### config.mk
export PLATFORM = ihp-sg13g2
export DESIGN_NAME = ym3438_out_mix
export DESIGN_NICKNAME = d
export VERILOG_FILES = /design/src/rtl/ym3438_out_mix.sv
export SDC_FILE = /design/constraint.sdc
export NUM_CORES = 1
export LEC_CHECK = 0
export BUFFER_PORTS_ARGS = -buffer_cell sg13g2_buf_4
export CAP_MARGIN = 20
export CORE_ASPECT_RATIO = 1.25
export CORE_MARGIN = 35
export CORE_UTILIZATION = 23
export CTS_CLUSTER_SIZE = 4
export DETAILED_ROUTE_END_ITERATION = 8
export GPL_TIMING_DRIVEN = 0
export HOLD_SLACK_MARGIN = 0.03
export SLEW_MARGIN = 20
export SYNTH_ARGS = -nofsm -noshare
export SYNTH_HDL_FRONTEND = slang
export SYNTH_SLANG_ARGS = --single-unit
export TNS_END_PERCENT = 100
### constraint.sdc
create_clock -name MCLK -period 1.9 [get_ports MCLK]
set_input_delay 0.095 -clock MCLK [delete_from_list [all_inputs] [get_ports MCLK]]
set_output_delay 0.095 -clock MCLK [all_outputs]
set_load 0.02 [all_outputs]
### src/rtl/ym3438_out_mix.sv
// ym3438_out_mix: per-frame stereo mixer for six time-multiplexed channels.
// Sums panned channel samples and publishes one L/R pair per frame.
module ym3438_out_mix (
  input  logic        MCLK,
  input  logic        reset,
  input  logic [8:0]  ch_out,
  input  logic [1:0]  ch_pan,
  input  logic        ch_strobe,
  input  logic        frame_start,
  output logic [11:0] out_l,
  output logic [11:0] out_r,
  output logic        out_valid,
  output logic        frame_err
);

  typedef enum logic {
    IDLE  = 1'b0,
    ACCUM = 1'b1
  } state_t;

  localparam logic [2:0] LAST_SLOT = 3'd5;

  state_t      state;
  logic [2:0]  slot;
  logic [11:0] acc_l;
  logic [11:0] acc_r;

  logic [11:0] smp;
  logic [11:0] add_l;
  logic [11:0] add_r;
  logic [11:0] sum_l;
  logic [11:0] sum_r;

  logic        ev_start;
  logic        ev_step;
  logic        ev_last;
  logic        slot_ok;

  // Offset binary to signed: flip the MSB, then sign-extend.
  assign smp   = {{4{~ch_out[8]}}, ch_out[7:0]};
  assign add_l = ch_pan[1] ? smp : 12'd0;
  assign add_r = ch_pan[0] ? smp : 12'd0;
  assign sum_l = acc_l + add_l;
  assign sum_r = acc_r + add_r;

  assign slot_ok  = (slot <= LAST_SLOT);
  assign ev_start = ch_strobe & frame_start;
  assign ev_step  = ch_strobe & ~frame_start
                  & (slot != LAST_SLOT);
  assign ev_last  = ch_strobe & ~frame_start
                  & (slot == LAST_SLOT);

  // Frame FSM: collect six contributions, then publish the sums.
  always_ff @(posedge MCLK or posedge reset) begin
    if (reset) begin
      state     <= IDLE;
      slot      <= 3'd0;
      acc_l     <= 12'd0;
      acc_r     <= 12'd0;
      out_l     <= 12'd0;
      out_r     <= 12'd0;
      out_valid <= 1'b0;
      frame_err <= 1'b0;
    end else begin
      out_valid <= 1'b0;
      frame_err <= 1'b0;
      if (!slot_ok) begin
        state <= IDLE;
        slot  <= 3'd0;
        acc_l <= 12'd0;
        acc_r <= 12'd0;
      end else begin
        case (state)
          IDLE: begin
            if (ev_start) begin
              state <= ACCUM;
              slot  <= 3'd1;
              acc_l <= add_l;
              acc_r <= add_r;
            end
          end
          ACCUM: begin
            unique case (1'b1)
              ev_start: begin
                frame_err <= 1'b1;
                slot      <= 3'd1;
                acc_l     <= add_l;
                acc_r     <= add_r;
              end
              ev_last: begin
                out_l     <= sum_l;
                out_r     <= sum_r;
                out_valid <= 1'b1;
                state     <= IDLE;
                slot      <= 3'd0;
                acc_l     <= 12'd0;
                acc_r     <= 12'd0;
              end
              ev_step: begin
                slot  <= slot + 3'd1;
                acc_l <= sum_l;
                acc_r <= sum_r;
              end
              default: ;
            endcase
          end
          default: begin
            state <= IDLE;
            slot  <= 3'd0;
          end
        endcase
      end
    end
  end

endmodule

=== After elaboration in Yosys (flattened, before gate mapping) ===
Index checks and enable logic that the tools add are counted.

* Add/subtract/negate cells: 3
* Multipliers: 0
* Divide/modulo/power cells: 0
* $lt $le $gt $ge: 1
* Equal/unequal tests: 4
* Shift operators: 0
* Mux-type cells: 23
* Bitwise operators: 7
* Reduce and logical (&&, ||, !) cells: 2

{| class="wikitable"
|+ Operators by type and width
! kind !! count
|-
| $mux 12 || 6
|-
| $pmux 12 s3 || 2
|-
| $pmux 12 s2 || 2
|-
| $add 12x12->12 || 2
|-
| $pmux 3 s3 || 1
|-
| $mux 1 || 8
|-
| $mux 3 || 2
|-
| $ne 3x3->1 const B || 2
|-
| $pmux 3 s2 || 1
|-
| $ne 5x5->1 const B || 1
|-
| $and 1x1->1 || 4
|-
| $add 3x1->3 const B || 1
|-
| $eq 3x3->1 const B || 1
|-
| $le 3x3->1 const B || 1
|-
| $not 1->1 || 3
|-
| $reduce_and 3->1 || 1
|-
| $pmux 1 s2 || 1
|-
| $reduce_and 2->1 || 1
|}

* Bits in registers: 54
* Bits in latches: 0
* Bits in writable memories: 0
* Bits in read-only memories: 0
* Input port bits: 15
* Logic and storage cells: 48
* Memories kept: 0

=== Logic depth before layout (Yosys ltp) ===
Gate-level depths: netlist of the first run.

* Depth after elaboration: 6
* Mapped depth: 10
* Mapped depth without buffers: 9

=== Worst setup path after synthesis of the first run ===
Ideal clock, no wire load.

* Path kind: register -> register
* From: register acc_l[1]
* To: register out_l[11]
* Setup time: 130 ps
* Arrival: 1377 ps
* Required time: 1770 ps
* Path slack: 393 ps
* Cell stages (with the launch flop): 10
* Buffers on the path: 0
* Path through: dfrbpq_1 nor2_2 o21ai_1 a221oi_1 and3_1 o21ai_1 a21oi_2 mux2_2 xnor2_1 o21ai_1

* Word-level cells in the longest chain between the ends: 1

{| class="wikitable"
|+ Ends and longest elaborated chain
! what !! RTL line !! text
|-
| from (decl) || 25 || <nowiki>logic [11:0] acc_l;</nowiki>
|-
| from (signal assigned) || 78 || <nowiki>acc_l <= add_l;</nowiki>
|-
| from (signal assigned) || 87 || <nowiki>acc_l <= add_l;</nowiki>
|-
| from (signal assigned) || 101 || <nowiki>acc_l <= sum_l;</nowiki>
|-
| $add 12x12->12 || 43 || <nowiki>assign sum_l = acc_l + add_l;</nowiki>
|-
| to (signal assigned) || 91 || <nowiki>out_l <= sum_l;</nowiki>
|-
| to (decl) || 10 || <nowiki>output logic [11:0] out_l,</nowiki>
|}

Every way passes these cells.
A chain may end at the register's enable or synchronous reset.

=== Worst setup path in the final report of the first run ===
* From: register acc_l[0]
* To: register acc_l[9]

* Word-level cells in the longest chain between the ends: 4

{| class="wikitable"
|+ Ends and longest elaborated chain
! what !! RTL line !! text
|-
| $add 12x12->12 || 43 ||
|-
| $pmux 12 s3 || 83 || <nowiki>unique case (1'b1)</nowiki>
|-
| $pmux 12 s2 || 73 || <nowiki>case (state)</nowiki>
|-
| $mux 12 || 67 || <nowiki>if (!slot_ok) begin</nowiki>
|}

Every way passes these cells.

==> results.txt, run 1 <==
----------------------------------------------------
[Floorplanning]
  Standard cell core area ... 25,800 µm²
  Vertical die dimension ... 251 µm
  Count of boundary I/O pins ... 41
  Number of rows created at floorplan ... 47
  Die area ... 54,100 µm²
  Starting utilization of the core area ... 23.5%
  Width of the die ... 215 µm
  Tap cell instance count ... 0

[Pwr]
  Total Power Consumption ... 4.41 mW
  Static leakage ... 1200 nW
  Cell Pwr Density ... 628 nW/µm²
  Max IR drop VDD ... 14,200 µV

[Clock network]
  Setup Fix Bufs, Post-CTS ... 0
  CTS Buffer Depth ... 2
  Hold-fix buffers at CTS ... 0
  CTS H-tree lvls ... 3
  Clock buffers created by TritonCTS ... 9
  Resize count post-CTS ... 0
  Clock tree root driver cell ... buf_8
  Clock latency of the later-clocked register in the worst-skew pair ... 180 ps
  Reg clk slew, reported paths ... 40 ps
  Clock tree from TritonCTS ... built
  TritonCTS sink count ... 54

[Routing]
  DR vias/cell ... 6.56
  Routed wire length ... 14,400 µm
  Average wire per cell in the routed design ... 30.0 µm
  Metal4 routed WL ... 520 µm
  Via Count ... 3,157
  Count of routing violations after the opening detailed-route iteration ... 165
  DRC violations left ... 0
  Residual antenna-violating net count after detailed routing ... 0
  Metal2 Wirelength ... 7290 µm
  DRT Pass-1 Iters ... 5
  Metal3 WL post-DR ... 6630 µm

[Worst setup path]
  Buffers plus inverters on the worst setup path ... 1
  Launching element type of the critical path ... flip-flop
  Required @ worst endpoint ... 1940 ps
  Destination of the worst register-to-register timing path ... acc_l[9]$_DFFE_PP0P_
  Register-to-register path setup slack ... 120 ps
  Sequence of cells on the critical path ... nand2_1, o21ai_1, a221oi_1, buf_2, and3_1, o21ai_1, a21oi_2, a221oi_1, xor2_1, a21oi_1
  Crit Path Class ... reg -> reg
  Cell at the slowest stage of the critical path ... dfrbpq_1
  Element type at the critical path end ... flip-flop
  Kind of cell adding the most delay to the critical path ... compound AO/OA/AOI/OAI gates
  Depth of the most critical reg-to-reg path ... 10
  Signal arrival time at the worst endpoint ... 1830 ps
  Largest fanout on the critical path ... 4
  Reg2Reg Launch Point ... acc_l[0]$_DFFE_PP0P_
  Stage delay of the slowest cell on the critical path ... 220 ps

[Synthesis]
  Total nets after synthesis ... 419
  Cell area after synthesis ... 6060 µm²
  Register area share after synthesis ... 43.7%
  Count of unique library cells instantiated by Yosys ... 31
  Warning count from the yosys run ... 1
  Average size of a mapped cell ... 15.0 µm²
  Instance count of the mapped netlist ... 404
  Synth Register Bits ... 54

[Finish]
  Final std cells w/o fill ... 481
  Most common cell after layout, fill and taps aside ... o21ai_1
  Storage element area ... 2650 µm²
  Final non-filler cell area ... 7030 µm²
  Number of nets in the finished design ... 496
  Total inserted antenna cells ... 0
  Highest-count cells in the layout ignoring fill and taps ... 68 x o21ai_1, 66 x nand2_1, 54 x dfrbpq_1
  Multi-input gate area in the final layout ... 3140 µm²
  Layout filler cell count ... 1,781
  P&R area growth vs syn ... 16.0%
  Fraction of layout instances using a drive strength above 1 ... 12.3%

[GRT]
  Antenna violations before repair ... 0
  GR Util All Layers ... 3.61%
  Residual overflow from global routing ... 0
  Global-route wire length before repair ... 22,100 µm
  Via count of the first global-routing pass ... 3,132
  Largest net degree at the start of global routing ... 9

[Placement]
  DP HPWL ... 11,700 µm
  Total instance count after detailed placement ... 467
  Quantity of I/O buffers inserted on ports ... 37
  Worst Setup Slack post-DPL ... 50.0 ps
  Instance area at placement ... 6790 µm²
  RePlAce Congestion ... 0.498

[Timing]
  Final-report setup violation count ... 0
  Portion of the clock cycle consumed by the worst path in the final layout ... 93.9%
  Slew HR ... 89.3%
  Highest Clock Rate ... 561 MHz
  Max-fanout violation count ... 0
  Max-slew violation total from the final report ... 0
  Worst hold margin ... 117 ps
  Worst Max-Slew Pin Slew ... 268 ps
  Post-route clock skew ... 4.54 ps
  Hold Vio Cnt, Final ... 0
  Minimum clock period ... 1780 ps
  Final WS setup ... 117 ps

[Hold path]
  Hold/Removal Path Class ... in -> reg
  Hold endpoint ... state$_DFF_PP0_
  Startpoint of the tightest hold check path ... ch_strobe
  WHS Path Cells ... 3

[Job]
  MaxCap Viol Count ... 0

[Run status]
  Status ... finished, final reports clean

----------------------------------------------------
-- synth_stat cells --
cell type | count | area [µm²]
and4_1 | 3 | 43.5
mux2_2 | 2 | 39.9
and3_1 | 4 | 50.8
xor2_1 | 14 | 203
buf_16 | 1 | 45.4
nand2_2 | 1 | 10.9
inv_1 | 9 | 49.0
nor2_1 | 37 | 269
nand3_1 | 5 | 45.4
nand3b_1 | 4 | 50.8
a221oi_1 | 4 | 58.1
dfrbpq_1 | 54 | 2650
xnor2_1 | 24 | 348
nand4_1 | 3 | 32.7
nor3_1 | 5 | 45.4
nand2b_1 | 9 | 81.6
or2_1 | 4 | 36.3
buf_8 | 1 | 23.6
mux2_1 | 7 | 127
a21oi_2 | 1 | 14.5
buf_4 | 4 | 58.1
buf_2 | 1 | 9.07
a21oi_1 | 23 | 209
buf_1 | 13 | 94.3
nor2b_1 | 3 | 27.2
a21o_1 | 3 | 38.1
a22oi_1 | 14 | 152
and2_1 | 16 | 145
nand2_1 | 66 | 479
nor2_2 | 1 | 10.9
o21ai_1 | 68 | 617
-- worst max path at each step --
stage | slack [ps] | start | to | cells past startpoint
3_3_place_gp | 150 | acc_l[1]$_DFFE_PP0P_ | acc_l[8]$_DFFE_PP0P_ | 9
3_5_place_dp | 50 | ch_out[2] | acc_r[8]$_DFFE_PP0P_ | 12
4_1_cts | 50 | acc_l[2]$_DFFE_PP0P_ | acc_l[8]$_DFFE_PP0P_ | 9
2_1_floorplan | 390 | acc_l[1]$_DFFE_PP0P_ | out_l[11]$_DFFE_PP0P_ | 9
6_report | 120 | acc_l[0]$_DFFE_PP0P_ | acc_l[9]$_DFFE_PP0P_ | 10
5_1_grt | -10 | acc_r[0]$_DFFE_PP0P_ | acc_r[10]$_DFFE_PP0P_ | 9
-- cell type report --
type	count	share of cell area, %
clock inverter	2	0.155
clock buffer	9	3.02
inverter	9	0.697
buffer	20	3.28
timing repair buffer	66	10.7
multi-input combinational	321	44.6
sequential	54	37.6
-- tightest hold or removal path, cell delays in order --
cell and delay, ps:
buf_4 70, a21oi_1 60, nor3_1 30
-- through the flow --
| step | utilization [%] | setup TNS, ps |
|---|---|---|
| floorplan | - | 0 |
| global placement | 25.6 | 0 |
| detailed placement | 26.3 | 0 |
| CTS | 27.2 | 0 |
| global route | 27.3 | -18.0 |
| finish | 27.3 | 0 |
-- kinds of logic after synthesis --
group	after synthesis	synth area share [%]
XOR/XNOR	38	9.10
multiplexers	9	2.75
AND/OR/NAND/NOR	161	21.9
flip-flops	54	43.7
buffers and inverters	29	4.61
AO/OA/AOI/OAI	113	18.0
-- power by group --
| part | internal, mW | switching [mW] | total, mW |
|---|---|---|---|
| logic | 0.645 | 0.772 | 1.42 |
| registers | 2.11 | 0.240 | 2.35 |
| clock network | 0.352 | 0.292 | 0.646 |
| total | 3.11 | 1.30 | 4.41 |
-- metal layers --
metal,track usage [%],vias to the layer above,part of all wire (%)
Metal1,-,1583,-
Metal2,8.98,1471,50
Metal3,5.77,103,46
Metal4,0,0,3.6
Metal5,0,-,0
-- state kept, by name (all words and copies together), names as in the netlist --
signal     flops
frame_err      1
acc_l         12
state          1
acc_r         12
out_l         12
out_valid      1
slot           3
out_r         12
(Power assumes the default switching activity.)
==> inputs of run 2 (changes only) <==
--- a/config.mk
+++ b/config.mk
@@ -6,7 +6,6 @@
 export NUM_CORES = 1
 export LEC_CHECK = 0
 export BUFFER_PORTS_ARGS = -buffer_cell sg13g2_buf_4
-export CAP_MARGIN = 20
 export CORE_ASPECT_RATIO = 1.25
 export CORE_MARGIN = 35
 export CORE_UTILIZATION = 23
@@ -14,6 +13,8 @@
 export DETAILED_ROUTE_END_ITERATION = 8
 export GPL_TIMING_DRIVEN = 0
 export HOLD_SLACK_MARGIN = 0.03
+export PLACE_DENSITY = 0.39
+export SKIP_LAST_GASP = 1
 export SLEW_MARGIN = 20
 export SYNTH_ARGS = -nofsm -noshare
 export SYNTH_HDL_FRONTEND = slang
==> run 2 against run 1 <==
Cell count up 1.2%. Worst hold slack better by 1.6 ps. Via count down 2.4%. Critical path type unchanged. Core utilization up 0.21 points. Sequential power about the same. Sequential share of layout area down 0.29 points. Global-route usage up 0.30 points. Combinational power about the same. Highest routed layer unchanged. Fmax up 2.7%.
==> results.txt, run 2 (synthesis gave the netlist of run 1 again) <==
----------------------------------------------------
[Clock network]
  Clock tree from TritonCTS ... built
  Reg clk slew, reported paths ... 30 ps (about the same)
  CTS Buffer Depth ... 2 (unchanged)
  Clock tree root driver cell ... buf_8
  Clock buffers created by TritonCTS ... 9 (unchanged)
  Hold-fix buffers at CTS ... 0 (unchanged)
  CTS H-tree lvls ... 3 (unchanged)
  TritonCTS sink count ... 54 (unchanged)
  Clock latency of the later-clocked register in the worst-skew pair ... 180 ps (about the same)

[Finish]
  Total inserted antenna cells ... 0 (unchanged)
  Fraction of layout instances using a drive strength above 1 ... 12.9% (+0.67 points)
  Storage element area ... 2650 µm² (unchanged)
  Highest-count cells in the layout ignoring fill and taps ... 68 x o21ai_1, 66 x nand2_1, 54 x dfrbpq_1
  P&R area growth vs syn ... 16.9%
  Layout filler cell count ... 1,794 (+0.73%)
  End-of-flow core utilization ... 27.5% (+0.21 points)
  Multi-input gate area in the final layout ... 3140 µm² (+0.17%)
  Most common cell after layout, fill and taps aside ... o21ai_1
  Number of nets in the finished design ... 502 (+1.2%)
  Final non-filler cell area ... 7090 µm² (+0.77%)

[Worst setup path]
  Sequence of cells on the critical path ... nand2_1, o21ai_1, a221oi_1, buf_2, and3_1, o21ai_1, a21oi_2, xnor2_1, mux2_1, o21ai_1
  Cell at the slowest stage of the critical path ... dfrbpq_1
  Signal arrival time at the worst endpoint ... 1780 ps (-50 ps)
  Stage delay of the slowest cell on the critical path ... 220 ps (about the same)
  Depth of the most critical reg-to-reg path ... 10 (unchanged)
  Largest fanout on the critical path ... 4 (unchanged)
  Launching element type of the critical path ... flip-flop
  Worst path most repeated cell ... o21ai_1
  Element type at the critical path end ... flip-flop
  Crit Path Class ... reg -> reg
  Required @ worst endpoint ... 1940 ps (about the same)

[Floorplanning]
  Count of boundary I/O pins ... 41 (unchanged)
  Tap cell instance count ... 0 (unchanged)
  Die area ... 54,100 µm² (unchanged)
  Vertical die dimension ... 251 µm (unchanged)
  Width of the die ... 215 µm (unchanged)
  Standard cell core area ... 25,800 µm² (unchanged)
  Number of rows created at floorplan ... 47 (unchanged)
  Starting utilization of the core area ... 23.5% (unchanged)

[Timing]
  Highest Clock Rate ... 576 MHz (+2.7%)
  Final-report setup violation count ... 0 (unchanged)
  Max-slew violation total from the final report ... 0 (unchanged)
  Worst hold margin ... 119 ps (+1.61 ps)
  Worst Max-Slew Pin Slew ... 304 ps (+35.7 ps)
  Slew HR ... 87.9% (-1.4 points)
  Post-route clock skew ... 3.62 ps (-0.912 ps)
  Minimum clock period ... 1740 ps (-46.1 ps)
  Max-fanout violation count ... 0 (unchanged)
  Hold Vio Cnt, Final ... 0 (unchanged)
  Portion of the clock cycle consumed by the worst path in the final layout ... 91.4% (-2.4 points)

[Routing]
  Residual antenna-violating net count after detailed routing ... 0 (unchanged)
  Metal2 Wirelength ... 8250 µm (+13%)
  DRT Pass-1 Iters ... 4 (-1)
  Routed wire length ... 15,500 µm (+7.2%)
  Metal4 routed WL ... 210 µm (-60%)
  Average wire per cell in the routed design ... 31.8 µm (+5.9%)
  Metal3 WL post-DR ... 7030 µm (+6.0%)
  DR vias/cell ... 6.33 (-3.6%)
  Via Count ... 3,082 (-2.4%)
  Count of routing violations after the opening detailed-route iteration ... 186 (+13%)
  DRC violations left ... 0 (unchanged)

[Placement]
  Quantity of I/O buffers inserted on ports ... 37 (unchanged)
  RePlAce Congestion ... 0.491 (-1.4%)
  Instance area at placement ... 6790 µm² (+0.11%)
  DP HPWL ... 12,500 µm (+6.9%)

[Pwr]
  Sw frac ... 29.7% (+0.16 points)
  Cell Pwr Density ... 627 nW/µm² (-0.11%)
  Clk network pwr share ... 14.7% (about the same)
  Internal power of the cells ... 3.12 mW (+0.42%)
  Static leakage ... 1190 nW (-0.91%)
  Combinational share of power ... 32.5% (+0.4 points)
  Switching component of the power ... 1.32 mW (+1.2%)
  Total Power Consumption ... 4.44 mW (+0.66%)
  Max IR drop VDD ... 5530 µV (-61%)
  Sequential share of power ... 52.8% (-0.5 points)

[GRT]
  Residual overflow from global routing ... 0 (unchanged)
  Via count of the first global-routing pass ... 3,165 (+1.1%)
  GR Util All Layers ... 3.91% (+0.30 points)
  Antenna violations before repair ... 0 (unchanged)
  Global-route wire length before repair ... 23,100 µm (+4.7%)
  Largest net degree at the start of global routing ... 9 (unchanged)

[Hold path]
  Hold/Removal Path Class ... in -> reg
  WHS Path Cells ... 3 (unchanged)

[Run status]
  Status ... finished, final reports clean

[Job]
  MaxCap Viol Count ... 0 (unchanged)

----------------------------------------------------
==> run 2: critical path, delay by kind of cell, from the launching register on <==
kind            cells  cell delay, ps
buf+inv             1             120
mux                 1             200
xor+xnor            1             160
flops               1             220
compound gates      5             680
simple gates        2             230
==> run 2: metrics by stage <==
step	TNS, ps	cells	setup slack (ps)
floorplan	0	404	393
global placement	0	441	35.4
detailed placement	-72.4	468	-71.3
CTS	0	480	9.98
global route	-62.7	487	-23.9
finish	0	487	163
==> run 2: worst paths after layout <==
path	slack [ps]	startpoint	endpoint
worst max-delay path	160	acc_l[0]$_DFFE_PP0P_	acc_l[8]$_DFFE_PP0P_
worst min-delay path	120	ch_strobe	state$_DFF_PP0_
worst max register to register	160	acc_l[0]$_DFFE_PP0P_	acc_l[8]$_DFFE_PP0P_
worst min register to register	280	out_l[4]$_DFFE_PP0P_	out_l[4]$_DFFE_PP0P_
max in group asynchronous	1140	reset	out_l[6]$_DFFE_PP0P_
min in group asynchronous	420	reset	acc_r[3]$_DFFE_PP0P_
==> run 2: layer usage <==
metal | up-vias | part of all wire, % | track usage [%]
Metal4 | 0 | 1.4 | 0
Metal1 | 1595 | - | -
Metal5 | - | 0 | 0
Metal3 | 58 | 45 | 6.39
Metal2 | 1429 | 53 | 9.54
==> run 2: what timing repair did <==
action | CTS | global route
endpoints found under the setup margin | 1 | 21
gates resized for setup | 0 | 2
pin swaps | 1 | 5
setup buffers | 1 | 7
==> run 2: power groups by stage <==
stage | sequential [mW] | combinational (mW) | clock (mW)
3_3_place_gp | 2.36 | 1.40 | 0
3_5_place_dp | 2.36 | 1.44 | 0
6_report | 2.35 | 1.44 | 0.654
4_1_cts | 2.35 | 1.45 | 0.679
2_1_floorplan | 2.41 | 0.809 | 0
5_1_grt | 2.39 | 1.62 | 0.715
==> run 2: area by class of cell <==
type / instances / area share (%)
Buffer: 20 / 3.25
Clock buffer: 9 / 3.00
Clock inverter: 2 / 0.154
Inverter: 9 / 0.691
Multi-Input combinational cell: 321 / 44.3
Sequential cell: 54 / 37.3
Timing Repair Buffer: 72 / 11.3
==> inputs of run 3 (changes only) <==
--- a/config.mk
+++ b/config.mk
@@ -14,6 +14,7 @@
 export GPL_TIMING_DRIVEN = 0
 export HOLD_SLACK_MARGIN = 0.03
 export PLACE_DENSITY = 0.39
+export REMOVE_ABC_BUFFERS = 1
 export SKIP_LAST_GASP = 1
 export SLEW_MARGIN = 20
 export SYNTH_ARGS = -nofsm -noshare
==> run 3 against run 2 <==
Count of clock-buffer cells in the layout unchanged. Combinational power decreased by 3%. Clock power about the same. Cell count decreased by 2.7%. Via count decreased by 1.0%. Clock skew increased by 1.7 ps. Critical endpoint is now acc_l[9]$_DFFE_PP0P_. Largest power group unchanged. Highest routed layer unchanged.
==> results.txt, run 3 (synthesis gave the netlist of run 1 again) <==
----------------------------------------------------
[GRT]
  Largest net degree at the start of global routing ... 9 (unchanged)
  GR Util All Layers ... 3.73% (-0.17 points)
  Residual overflow from global routing ... 0 (unchanged)
  Global-route wire length before repair ... 22,100 µm (-4.1%)
  Via count of the first global-routing pass ... 3,117 (-1.5%)
  Antenna violations before repair ... 0 (unchanged)

[Routing]
  Average wire per cell in the routed design ... 31.5 µm (-1.0%)
  DRC violations left ... 0 (unchanged)
  Metal4 routed WL ... 192 µm (-8.6%)
  Via Count ... 3,050 (-1.0%)
  Residual antenna-violating net count after detailed routing ... 0 (unchanged)
  Metal2 Wirelength ... 7880 µm (-4.5%)
  DR vias/cell ... 6.43 (+1.7%)
  DRT Pass-1 Iters ... 4 (unchanged)
  Count of routing violations after the opening detailed-route iteration ... 103 (-45%)
  Metal3 WL post-DR ... 6850 µm (-2.6%)
  Routed wire length ... 14,900 µm (-3.7%)

[Timing]
  Max-fanout violation count ... 0 (unchanged)
  Portion of the clock cycle consumed by the worst path in the final layout ... 91.2% (-0.19 points)
  Final-report setup violation count ... 0 (unchanged)
  Worst Max-Slew Pin Slew ... 320 ps (+16.4 ps)
  Minimum clock period ... 1730 ps (-3.64 ps)
  Worst hold margin ... 133 ps (+14.0 ps)
  Post-route clock skew ... 5.28 ps (+1.66 ps)
  Max-slew violation total from the final report ... 0 (unchanged)
  Slew HR ... 87.2% (-0.65 points)
  Hold Vio Cnt, Final ... 0 (unchanged)
  Highest Clock Rate ... 577 MHz (+0.21%)

[Clock network]
  Clock latency of the later-clocked register in the worst-skew pair ... 180 ps (about the same)
  CTS H-tree lvls ... 3 (unchanged)
  Hold-fix buffers at CTS ... 0 (unchanged)
  Clock tree from TritonCTS ... built
  TritonCTS sink count ... 54 (unchanged)
  CTS Buffer Depth ... 2 (unchanged)
  Reg clk slew, reported paths ... 30 ps (about the same)
  Clock buffers created by TritonCTS ... 9 (unchanged)
  Clock tree root driver cell ... buf_8

[Worst setup path]
  Largest fanout on the critical path ... 4 (unchanged)
  Launching element type of the critical path ... flip-flop
  Signal arrival time at the worst endpoint ... 1780 ps (about the same)
  Crit Path Class ... reg -> reg
  Required @ worst endpoint ... 1950 ps (about the same)
  Element type at the critical path end ... flip-flop

[Finish]
  P&R area growth vs syn ... 14.3%
  Final non-filler cell area ... 6930 µm² (-2.2%)
  Total inserted antenna cells ... 0 (unchanged)
  End-of-flow core utilization ... 26.9% (-0.61 points)
  Number of nets in the finished design ... 489 (-2.6%)
  Highest-count cells in the layout ignoring fill and taps ... 68 x o21ai_1, 66 x nand2_1, 54 x dfrbpq_1
  Most common cell after layout, fill and taps aside ... o21ai_1
  Fraction of layout instances using a drive strength above 1 ... 12.0% (-0.91 points)

[Floorplanning]
  Vertical die dimension ... 251 µm (unchanged)
  Width of the die ... 215 µm (unchanged)
  Count of boundary I/O pins ... 41 (unchanged)
  Die area ... 54,100 µm² (unchanged)
  Starting utilization of the core area ... 23.5% (unchanged)
  Standard cell core area ... 25,800 µm² (unchanged)
  Number of rows created at floorplan ... 47 (unchanged)
  Tap cell instance count ... 0 (unchanged)

[Pwr]
  Static leakage ... 1200 nW (+0.82%)
  Cell Pwr Density ... 634 nW/µm² (+1.1%)
  Max IR drop VDD ... 3880 µV (-30%)

[Run status]
  Status ... finished, final reports clean

[Placement]
  DP HPWL ... 11,800 µm (-5.5%)
  RePlAce Congestion ... 0.492 (about the same)
  Quantity of I/O buffers inserted on ports ... 40 (+8.1%)
  Instance area at placement ... 6650 µm² (-2.1%)

[Hold path]
  Hold/Removal Path Class ... in -> reg

[Job]
  MaxCap Viol Count ... 0 (unchanged)

----------------------------------------------------
[run 3: cell count changes in the layout (fill, tap and decap cells not counted)]
| cell | previous run | this run |
|---|---|---|
| buf_1 | 44 | 38 |
| buf_2 | 5 | 1 |
| a21oi_1 | 22 | 21 |
| buf_4 | 41 | 40 |
| buf_8 | 10 | 9 |
| a21oi_2 | 2 | 3 |
| buf_16 | 1 | 0 |
[run 3: layer usage]
metal	global-route usage (%)	vias to the layer above	share of wire, %
Metal1	-	1561	-
Metal5	0	-	0
Metal2	8.97	1427	53
Metal4	0	0	1.3
Metal3	6.23	62	46
[run 3: through the flow]
stage                     TNS (ps)  power (mW)  instances  setup WS (ps)
after global placement      -24710        3.71        424          -1210
after CTS                        0        4.42        468           25.2
final                            0        4.39        474            166
after detailed placement         0        3.76        457           24.8
after global routing         -12.1        4.66        474          -12.1
after floorplan               -532        3.18        384           -190
[run 3: cell type report]
class / instances / area, µm²
Clock buffer: 9 / 212
Timing Repair Buffer: 79 / 865
Inverter: 9 / 49.0
Multi-Input combinational cell: 321 / 3150
Fill cell: 1802 / 18800
Sequential cell: 54 / 2650
Clock inverter: 2 / 10.9
[run 3: path summary, 6_finish.rpt]
| check | depth (start not counted) | endpoint | slack, ps | start |
|---|---|---|---|---|
| max | 9 | acc_l[9]$_DFFE_PP0P_ | 170 | acc_l[0]$_DFFE_PP0P_ |
| min | 3 | acc_l[0]$_DFFE_PP0P_ | 130 | ch_out[0] |
| max reg2reg | 9 | acc_l[9]$_DFFE_PP0P_ | 170 | acc_l[0]$_DFFE_PP0P_ |
| min reg2reg | 2 | out_l[6]$_DFFE_PP0P_ | 280 | out_l[6]$_DFFE_PP0P_ |
| max in group asynchronous | 5 | out_l[2]$_DFFE_PP0P_ | 930 | reset |
| min in group asynchronous | 3 | out_r[9]$_DFFE_PP0P_ | 350 | reset |
[run 3: what timing repair did]
item,4_1_cts,5_1_grt
endpoints found under the setup margin,0,16
setup buffers,0,6
resized for setup,0,2
[run 3: report_power, final]
group | switching [mW] | total (mW) | internal, mW
combinational | 0.759 | 1.39 | 0.633
clock | 0.298 | 0.651 | 0.352
sequential | 0.237 | 2.35 | 2.11
[run 3: worst max-delay path, stage by stage, from the launching register on]
cell	delay, ps
dfrbpq_1	220
nand2_1	150
o21ai_1	190
a221oi_1	170
and3_1	140
o21ai_1	140
a21oi_2	130
a221oi_1	190
xor2_1	180
a21oi_1	100
